### src/rtl/pattern_player.sv
// pattern_player: plays a latched pattern as one-hot LED flashes with programmable on-time and gap
module pattern_player #(
   parameter int SYM_W      = 3,
   parameter int MAX_LEN    = 25,
   parameter int ON_CYCLES  = 4,
   parameter int OFF_CYCLES = 2
) (
   input  logic                     clk,
   input  logic                     rst_n,
   input  logic                     start,
   input  logic                     abort,
   input  logic [SYM_W*MAX_LEN-1:0] pattern,
   input  logic [4:0]               length,
   output logic [2**SYM_W-1:0]      led,
   output logic                     busy,
   output logic                     done,
   output logic [4:0]               cur_idx
);
   localparam int PW = SYM_W * MAX_LEN;
   localparam int LW = 2 ** SYM_W;
   localparam int TW = $clog2(ON_CYCLES > OFF_CYCLES ? ON_CYCLES : OFF_CYCLES) + 1;
   typedef enum logic [1:0] {S_IDLE, S_ON, S_GAP, S_DONE} state_t;
   state_t state, state_d;
   logic [TW-1:0] timer, timer_d;
   logic [PW-1:0] pat, pat_d;
   logic [4:0] len, len_d, idx_d;
   logic [LW-1:0] led_d;
   logic [SYM_W-1:0] sym;
   logic busy_d, done_d, go, load, last_on, last_off, last_idx;
   assign go       = start && !abort;
   assign load     = state == S_IDLE && go;
   assign last_on  = timer == TW'(ON_CYCLES - 1);
   assign last_off = timer == TW'(OFF_CYCLES - 1);
   assign last_idx = cur_idx == len - 5'd1;
   always_ff @(posedge clk) begin
      if (!rst_n) begin
         state   <= S_IDLE;
         timer   <= '0;
         pat     <= '0;
         len     <= '0;
         cur_idx <= '0;
         led     <= '0;
         busy    <= 1'b0;
         done    <= 1'b0;
      end else begin
         state   <= state_d;
         timer   <= timer_d;
         pat     <= pat_d;
         len     <= len_d;
         cur_idx <= idx_d;
         led     <= led_d;
         busy    <= busy_d;
         done    <= done_d;
      end
   end
   always_comb begin
      state_d = state;
      case (state)
         S_IDLE:  state_d = go ? (length == 5'd0 ? S_DONE : S_ON) : S_IDLE;
         S_ON:    state_d = abort ? S_IDLE : last_on ? S_GAP : S_ON;
         S_GAP:   state_d = abort ? S_IDLE : !last_off ? S_GAP : last_idx ? S_DONE : S_ON;
         default: state_d = S_IDLE;
      endcase
   end
   // the LED for the upcoming entry is taken from the value being latched this edge
   always_comb begin
      pat_d   = load ? pattern : pat;
      len_d   = load ? (length > 5'(MAX_LEN) ? 5'(MAX_LEN) : length) : len;
      idx_d   = (load && length != 5'd0) ? 5'd0 :
                (state == S_GAP && state_d == S_ON) ? cur_idx + 5'd1 : cur_idx;
      timer_d = (state_d == state && (state == S_ON || state == S_GAP)) ? timer + TW'(1) : '0;
      sym     = SYM_W'(pat_d >> (idx_d * SYM_W));
      led_d   = state_d == S_ON ? LW'(1) << sym : '0;
      busy_d  = state_d == S_ON || state_d == S_GAP;
      done_d  = state_d == S_DONE;
   end
endmodule

### config.mk
export PLATFORM = ihp-sg13g2
export DESIGN_NAME = pattern_player
export DESIGN_NICKNAME = d
export VERILOG_FILES = /design/src/rtl/pattern_player.sv
export SDC_FILE = /design/constraint.sdc
export NUM_CORES = 1
export LEC_CHECK = 0
export BUFFER_PORTS_ARGS = -buffer_cell sg13g2_buf_4
export CORE_ASPECT_RATIO = 0.75
export CORE_MARGIN = 25
export CORE_UTILIZATION = 45
export CTS_BUF_LIST = sg13g2_buf_4
export DETAILED_ROUTE_END_ITERATION = 10
export GPL_TIMING_DRIVEN = 1
export PLACE_DENSITY = 0.75
export SKIP_CTS_REPAIR_TIMING = 1
export SLEW_MARGIN = 20
export SYNTH_ARGS = -nofsm -noshare
export SYNTH_HDL_FRONTEND = slang
export SYNTH_SLANG_ARGS = --single-unit
export TNS_END_PERCENT = 20
### constraint.sdc
create_clock -name clk -period 3.4 [get_ports clk]
set_input_delay 0.34 -clock clk [delete_from_list [all_inputs] [get_ports clk]]
set_output_delay 0.34 -clock clk [all_outputs]
set_load 0.05 [all_outputs]
==> impl_metrics.ini, run 1 <==
[layout]
fin_cells = 999
n_antenna_cell = 0
drive_gt1_frac = 0.1261
layout_commonest_cell = nand2_1
layout_common_cells = nand2_1, buf_4, dfrbpq_1, tiehi, a21oi_1
syn2layout_area_growth_pct = 20.19
nNetsFinal = 1073
nFillCells = 1429

[floorplan]
die_width_um = 235.1
io_pins = 99
core_um2 = 25080
die_h_um = 188.8
start_util = 0.4611
dieArea_um2 = 44400
placementRows = 36
num_tap_cells = 0

[clock_network]
clkLatencyLatePin_ns = 0.31
cts.sinks = 100
numCtsBuffers = 17
cts_max_level = 4
cts.path.max_buffers = 2
clk_pin_slew_ns = 0.05
tritoncts = done
cts_root_buf = buf_4

[power]
ir_worst_vdd_mv = 2.594
internal-power_w = 0.001944
switchingPower_w = 0.0004241
comb_power_share = 0.102
clockPowerShare = 0.199
leakage_nw = 761.0
p_seq_frac = 0.699
swShare = 0.1790
p_per_area_nw_per_um2 = 170.4

[timing]
fmax_ghz = 0.3531
timing.hold.ws_ns = 0.1987
slew_headroom = 0.7994
finalSetupTns_ns = 0
rsz0062_at_grt = no
period_minus_slack_ns = 2.832
drv_fanout = 1
fin_crit_sh = 0.8330
setup_violations = 0
tightest_slew_ns = 0.5031
fin_worst_skew_ns = 0.004468
finalMaxSlewViolations = 0
hold_violations = 0

[worst_setup_path]
worst_r2r_startpoint = cur_idx[1]
r2r_cells = 13
end_kind = flip-flop
crit_fanout = 8
timing.rr.end = led[1]
rrSetupSlack_ns = 0.57
critPathRequiredTime_ns = 3.57
start_kind = flip-flop
path_class = reg2reg
worstPathArrival_ns = 3.00

[synth]
synth-seq-cells = 100
synth_warnings = 1
syn_area_per_cell_um2 = 15.08
netlist_area_um2 = 11560
ys_seq_area_frac = 0.4236
syn_inst = 767
ys_types = 38

[placed_design]
port_buffers = 98
placed_cells = 970
hpwl_um = 22780
place_congestion = 0.5418

[routing]
viasPerCell = 6.120
drc_errors = 0
antenna_left = 0
drtIter0Drc = 354
via_count = 6114
first_pass_iters = 5
wl_um = 27680
detail_route.wl_per_cell_um = 27.70

[global_route]
grt_antenna_before_repair = 0
grt_pass1_wl_um = 42260
grt_overflow = 0
grt_max_degree = 17
grt.total_usage = 0.08281
grt_pass1_vias = 6314

[run_status]
violations = fanout limit
outcome = finished with violations

[worst_hold_path]
hold_end = len[0]
hold_class = in2reg
hold_path_depth = 3
hp-start = rst_n

[job]
cap_violations = 0
Yosys cell counts, drive strengths merged:
cell    instances  area [um2]
a221oi         20       290.3
nor2b          11       99.79
buf            64       627.8
and3            7       88.91
o21ai          40       362.9
or4             4       58.06
inv            12       65.32
and2           19       172.4
nor4           14       174.2
xnor2          10       145.2
mux4            9       342.9
dfrbpq        100        4899
nor3           24       225.0
nor2           38       279.4
or3             2       25.40
xor2            2       29.03
and4            2       29.03
nand2         170        1241
nand3b          9       114.3
a22oi           5       54.24
nand4          13       141.5
nand3          26       235.9
a21o           16       206.8
a21oi          98       894.5
tiehi           1       7.258
or2             6       54.43
nand2b         13       117.9
mux2           32       582.4
state kept, by name, indices dropped and copies added (netlist names):
name,flops
state,2
busy,1
pat,75
done,1
led,8
cur_idx,5
len,5
timer,3
power groups by stage:
stage | clock, W | combinational, W | sequential (W)
finish | 0.000471 | 0.000243 | 0.00166
global route | 0.000522 | 0.000266 | 0.00166
CTS | 0.000480 | 0.000240 | 0.00165
detailed placement | 0 | 0.000239 | 0.00168
global placement | 0 | 0.000238 | 0.00168
floorplan | 0 | 0.000137 | 0.00168
cell type report:
class                           count  area, um2  share of cell area
Clock buffer                       17      246.8             0.01775
Clock inverter                     12      65.32            0.004699
Inverter                           12      65.32            0.004699
Multi-Input combinational cell    590       5966              0.4292
Sequential cell                   100       4899              0.3524
Tie cell                          100      725.8             0.05221
Timing Repair Buffer              168       1932              0.1390
critical path, stage by stage, from the launching register on:
cell,delay (ns)
dfrbpq_1,0.27
buf_2,0.18
xnor2_1,0.12
a221oi_1,0.15
or2_1,0.20
a221oi_1,0.42
nor2_1,0.28
buf_1,0.21
nor2_1,0.19
a221oi_1,0.12
o21ai_1,0.08
nand4_1,0.18
a21o_1,0.20
nor3_1,0.09
stage by stage:
| stage | utilization | worst slack, ns | instance area (um2) | power [W] |
|---|---|---|---|---|
| floorplan | - | 1.114 | 12280 | 0.001812 |
| global placement | 0.5417 | 0.7411 | 13590 | 0.001916 |
| detailed placement | 0.5417 | 0.6192 | 13590 | 0.001918 |
| CTS | 0.5542 | 0.6514 | 13900 | 0.002375 |
| global route | 0.5542 | 0.3945 | 13900 | 0.002443 |
| finish | 0.5542 | 0.5677 | 13900 | 0.002369 |
worst max-delay path by stage:
stage / start / endpoint
2_1_floorplan: cur_idx[4] / led[1]
3_3_place_gp: length[2] / led[5]
3_5_place_dp: length[2] / led[1]
4_1_cts: cur_idx[1] / led[1]
5_1_grt: cur_idx[1] / led[6]
6_report: cur_idx[1] / led[1]
metal layers:
layer | wire, um | part of all wire | track usage
Metal3 | 14420 | 0.52 | 0.1574
Metal4 | 1206 | 0.044 | 0.0005854
Metal5 | 84 | 0.0030 | 0
Metal2 | 11970 | 0.43 | 0.1740
logic make-up (layout without fill, tap and decap cells):
group,after synthesis,count (layout),share of synthesized area
compound gates,179,179,0.1564
mux,41,41,0.08001
simple gates,358,358,0.2644
buf+inv,76,209,0.05993
other cells,1,100,0.0006276
xor+xnor,12,12,0.01506
flops,100,100,0.4236
Note: power is estimated with default switching activity, not from simulation.
==> run 2: changes to the inputs <==
- ABC_AREA: default -> 1
- PLACE_DENSITY: 0.75 -> 0.79
- clock period: 3.4 -> 2.5 ns (I/O delays scaled with it)
==> impl_metrics.ini, run 2 <==
[synth]
synthTopCellsByArea = dfrbpq_1, nand2b_1, nor2_1
synth_top_cell_by_area = dfrbpq_1
synth_common_cells = nor2_1, nand2b_1, dfrbpq_1
netlist.area_leader.share = 0.5003
syn_area_per_cell_um2 = 14.46
netlist_area_um2 = 9792
ys_types = 28
synth-main-ff-cell = dfrbpq_1
synth_warnings = 1
synth.most_common_cell = nor2_1
synth-seq-cells = 100
ys_seq_area_frac = 0.5003
syn_inst = 677

[routing]
wl_um = 21940
antenna_left = 0
viasPerCell = 5.202
first_pass_iters = 4
detail_route.wl_per_cell_um = 22.50
via_count = 5072
drtIter0Drc = 257
drc_errors = 0

[layout]
fin_cells = 975
top_regs = pat: 75 flops, led: 8 flops
drive_gt1_frac = 0.1785
n_antenna_cell = 0
final_area_um2 = 12860
largest_register_ffs = 75
syn2layout_area_growth_pct = 31.31
layout_common_cells = buf_4, nand2b_1, nor2_1, tiehi, dfrbpq_1
top_register = pat
nNetsFinal = 1049
layout_commonest_cell = buf_4
nFillCells = 1182

[floorplan]
placementRows = 33
num_tap_cells = 0
dieArea_um2 = 39160
die_width_um = 220.3
start_util = 0.4633
io_pins = 99
die_h_um = 177.8
core_um2 = 21140

[worst_setup_path]
max_stage_delay_ns = 0.30
crit_fanout = 7
start_kind = flip-flop
r2r_cells = 30
cpMaxStageDelayCell = dfrbpq_1
cpMostUsedCell = buf_1
worstPathArrival_ns = 2.72
end_kind = flip-flop
path_class = reg2reg
critPathRequiredTime_ns = 2.67

[placed_design]
port_buffers = 98
hpwl_um = 17170
place_congestion = 0.5158
placed_cell_area_um2 = 12050
post-place-ws_ns = -0.01892
placed_cells = 895

[global_route]
grt_antenna_before_repair = 0
grt_pass1_wl_um = 32820
grt_max_degree = 17
grt_overflow = 0
grt_pass1_vias = 5127
grt.total_usage = 0.07351

[timing]
fin_worst_skew_ns = 0.01065
slew_headroom = 0.9000
finalMaxSlewViolations = 0
fin_crit_sh = 1.019
setup_violations = 3
worst_slack_ns = -0.04870
tightest_slew_ns = 0.2507
hold_violations = 0
fmax_ghz = 0.3924
drv_fanout = 1
rsz0062_at_grt = yes
period_minus_slack_ns = 2.549
timing.hold.ws_ns = 0.1195

[run_status]
outcome = finished with violations
violations = fanout limit, setup timing

[clock_network]
clkLatencyLatePin_ns = 0.30
tritoncts = done
clk_pin_slew_ns = 0.06
cts_max_level = 4
cts.sinks = 100
cts.path.max_buffers = 2
numCtsBuffers = 17
cts_root_buf = buf_4

[power]
ir_worst_vdd_mv = 3.880
p_per_area_nw_per_um2 = 257.6
leakage_nw = 581.1

[job]
cap_violations = 0

[worst_hold_path]
hold_path_depth = 3
hold_class = in2reg
[run 2: cell types whose count changed after synthesis, sizes merged, moves of 16 or more]
cell	previous run	this run
nand2b	13	104
a21oi	98	11
nand2	170	95
nor2	38	109
nand3	26	78
o21ai	40	83
mux2	32	0
buf	64	40
a221oi	20	0
and2	19	2
nor3	24	7
a21o	16	0
[run 2: final timing paths]
kind               from        to  slack, ns
min reg2reg      len[4]    len[4]       0.30
min               rst_n    len[3]       0.12
max reg2reg  cur_idx[1]  timer[2]      -0.05
max          cur_idx[1]  timer[2]      -0.05
[run 2: worst max-delay path, delay by kind of cell, from the launching register on]
family	cells	cell delay (ns)
flip-flops	1	0.30
AO/OA/AOI/OAI	2	0.21
XOR/XNOR	1	0.15
buffers and inverters	16	1.13
AND/OR/NAND/NOR	11	0.64
[run 2: final cells by class]
class                      instances  area (um2)  share of cell area
sequential                       100        4904              0.3814
inverter                          26       157.9             0.01228
clock buffer                      17       246.8             0.01919
timing repair buffer             210        2328              0.1810
multi-input combinational        510        4431              0.3446
tie                              100       725.8             0.05644
clock inverter                    12       65.32            0.005080
[run 2: logic make-up (layout without fill, tap and decap cells)]
kind of cell,Yosys count,count (layout),synth area share
other cells,1,100,0.0007412
compound gates,94,94,0.08820
xor+xnor,5,5,0.007412
simple gates,411,411,0.3509
flops,100,100,0.5003
buf+inv,66,265,0.05244
[run 2: through the flow]
step	TNS, ns	util	total power (W)
final	-0.1358	0.6084	0.003312
after global routing	-2.330	0.6084	0.003441
after CTS	-0.1631	0.5849	0.003306
after detailed placement	-0.02986	0.5702	0.002691
after global placement	0	0.5702	0.002682
after floorplan	0	-	0.002538
[run 2: report_power, final]
part	switching, W	internal (W)
clock	0.000364	0.000264
sequential	0.0000152	0.00226
combinational	0.000218	0.000187
total	0.000598	0.00271
[run 2: metal layers]
layer / track usage / routed length, um / up-vias
Metal2: 0.1728 / 11100 / 2180
Metal5: 0 / 38 / -
Metal3: 0.1244 / 9800 / 143
Metal1: - / - / 2746
Metal4: 0.002167 / 997 / 3
==> run 3: changes to the inputs <==
- PLACE_DENSITY: 0.79 -> 0.76
- SKIP_LAST_GASP: default -> 1
- clock period: 2.5 -> 2.45 ns (I/O delays scaled with it)
==> impl_metrics.ini, run 3 (synthesized netlist as in run 2, its figures left out) <==
[timing]
hold_violations = 0
finalMaxSlewViolations = 0
worst_slack_ns = -0.06099
fmax_ghz = 0.3983
slew_headroom = 0.9140
fin_crit_sh = 1.025
rsz0062_at_grt = yes
fin_worst_skew_ns = 0.01357
tightest_slew_ns = 0.2157
setup_violations = 3
drv_fanout = 1
period_minus_slack_ns = 2.511
timing.hold.ws_ns = 0.1019

[worst_setup_path]
worstPathArrival_ns = 2.67
crit_cells = 32
path_class = reg2reg
startpoint = len[1]
cpMostUsedCell = buf_1
timing.critical_path.buf_inv = 18
crit_fanout = 5
critical_path.endpoint = timer[1]
rrSetupSlack_ns = -0.06
timing.rr.end = timer[1]
start_kind = flip-flop
critPathRequiredTime_ns = 2.61
r2r_cells = 32
worst_r2r_startpoint = len[1]
cp_top_family = buffers and inverters
cpMaxStageDelayCell = dfrbpq_2
max_stage_delay_ns = 0.22
end_kind = flip-flop

[global_route]
grt_pass1_vias = 5105
grt_overflow = 0
grt_pass1_wl_um = 32580
grt.total_usage = 0.07283
grt_max_degree = 17
grt_antenna_before_repair = 0

[floorplan]
die_width_um = 220.3
placementRows = 33
io_pins = 99
dieArea_um2 = 39160
core_um2 = 21140
start_util = 0.4633
die_h_um = 177.8
num_tap_cells = 0

[routing]
first_pass_iters = 4
antenna_left = 0
viasPerCell = 5.148
via_count = 4916
detail_route.wl_per_cell_um = 22.23
drtIter0Drc = 186
drc_errors = 0
wl_um = 21230

[placed_design]
post-place-ws_ns = 0.03086
port_buffers = 98
placed_cells = 901
place_congestion = 0.5139
hpwl_um = 17050
placed_cell_area_um2 = 12120

[layout]
top_regs = pat: 75 flops, led: 8 flops
nNetsFinal = 1029
layout_common_cells = buf_4, nor2_1, nand2b_1, tiehi, dfrbpq_1
n_antenna_cell = 0
final_area_um2 = 12670
drive_gt1_frac = 0.1707
nFillCells = 1196
top_register = pat
fin_cells = 955
syn2layout_area_growth_pct = 29.37
layout_commonest_cell = buf_4
largest_register_ffs = 75

[clock_network]
cts_root_buf = buf_4
cts.sinks = 100
cts.path.max_buffers = 2
clk_pin_slew_ns = 0.06
cts_max_level = 4
clkLatencyLatePin_ns = 0.30
tritoncts = done
numCtsBuffers = 17

[power]
ir_worst_vdd_mv = 4.668
comb_power_share = 0.122
swShare = 0.1822
clockPowerShare = 0.192
internal-power_w = 0.002768
leakage_nw = 593.0
total_power_w = 0.003386
switchingPower_w = 0.0006169
p_seq_frac = 0.686
p_per_area_nw_per_um2 = 267.2

[worst_hold_path]
hold_class = in2reg

[run_status]
violations = fanout limit, setup timing
outcome = finished with violations

[job]
cap_violations = 0
run 3: cell types whose count changed in the layout (fill, tap and decap cells not counted), moves of 2 or more:
cell / change
buf_1: -18
buf_2: +2
buf_4: -5
inv_1: +2
inv_2: -2
nand2_1: +3
nand2_2: -3
nor2_1: +2
nor2_2: -2
nor2b_1: +2
nor2b_2: -2
run 3: worst min-delay path: cells and delay by family:
| kind | cells | cell delay (ns) |
|---|---|---|
| buffers and inverters | 1 | 0.07 |
| AOI/OAI and AO/OA | 2 | 0.07 |
run 3: area by class of cell:
class / count / area [um2] / area share
clock buffers: 17 / 246.8 / 0.01948
clock inverters: 12 / 65.32 / 0.005156
inverters: 26 / 154.2 / 0.01217
multi-input cells: 510 / 4405 / 0.3478
flip-flops and latches: 100 / 4904 / 0.3871
tie cells: 100 / 725.8 / 0.05729
repair buffers: 190 / 2166 / 0.1710
run 3: worst min-delay path by stage:
stage          cells past startpoint  slack (ns)      from  endpoint
3_3_place_gp                       1        0.28  timer[0]  timer[0]
5_1_grt                            3        0.07     rst_n    len[3]
3_5_place_dp                       1        0.28  timer[0]  timer[0]
2_1_floorplan                      1        0.26  timer[0]  timer[0]
4_1_cts                            3        0.09     rst_n    len[3]
6_report                           3        0.10     rst_n    len[3]
run 3: layer usage:
metal   global-route usage  up-vias  wire length [um]
Metal5                   0        -                36
Metal4           0.0003422        4               505
Metal3              0.1233       70              9700
Metal2              0.1730     2127             10990
Metal1                   -     2715                 -
run 3: through the flow:
stage	setup TNS [ns]	utilization
5_1_grt	-2.483	0.5994
2_1_floorplan	0	-
6_report	-0.1711	0.5994
3_5_place_dp	0	0.5735
4_1_cts	-0.04910	0.5883
3_3_place_gp	0	0.5735
run 3: power by group through the flow:
stage	registers [W]	logic (W)	clock network, W
6_report	0.00232	0.000413	0.000649
5_1_grt	0.00232	0.000463	0.000727
4_1_cts	0.00232	0.000394	0.000669
3_5_place_dp	0.00236	0.000392	0
3_3_place_gp	0.00235	0.000388	0
2_1_floorplan	0.00236	0.000234	0
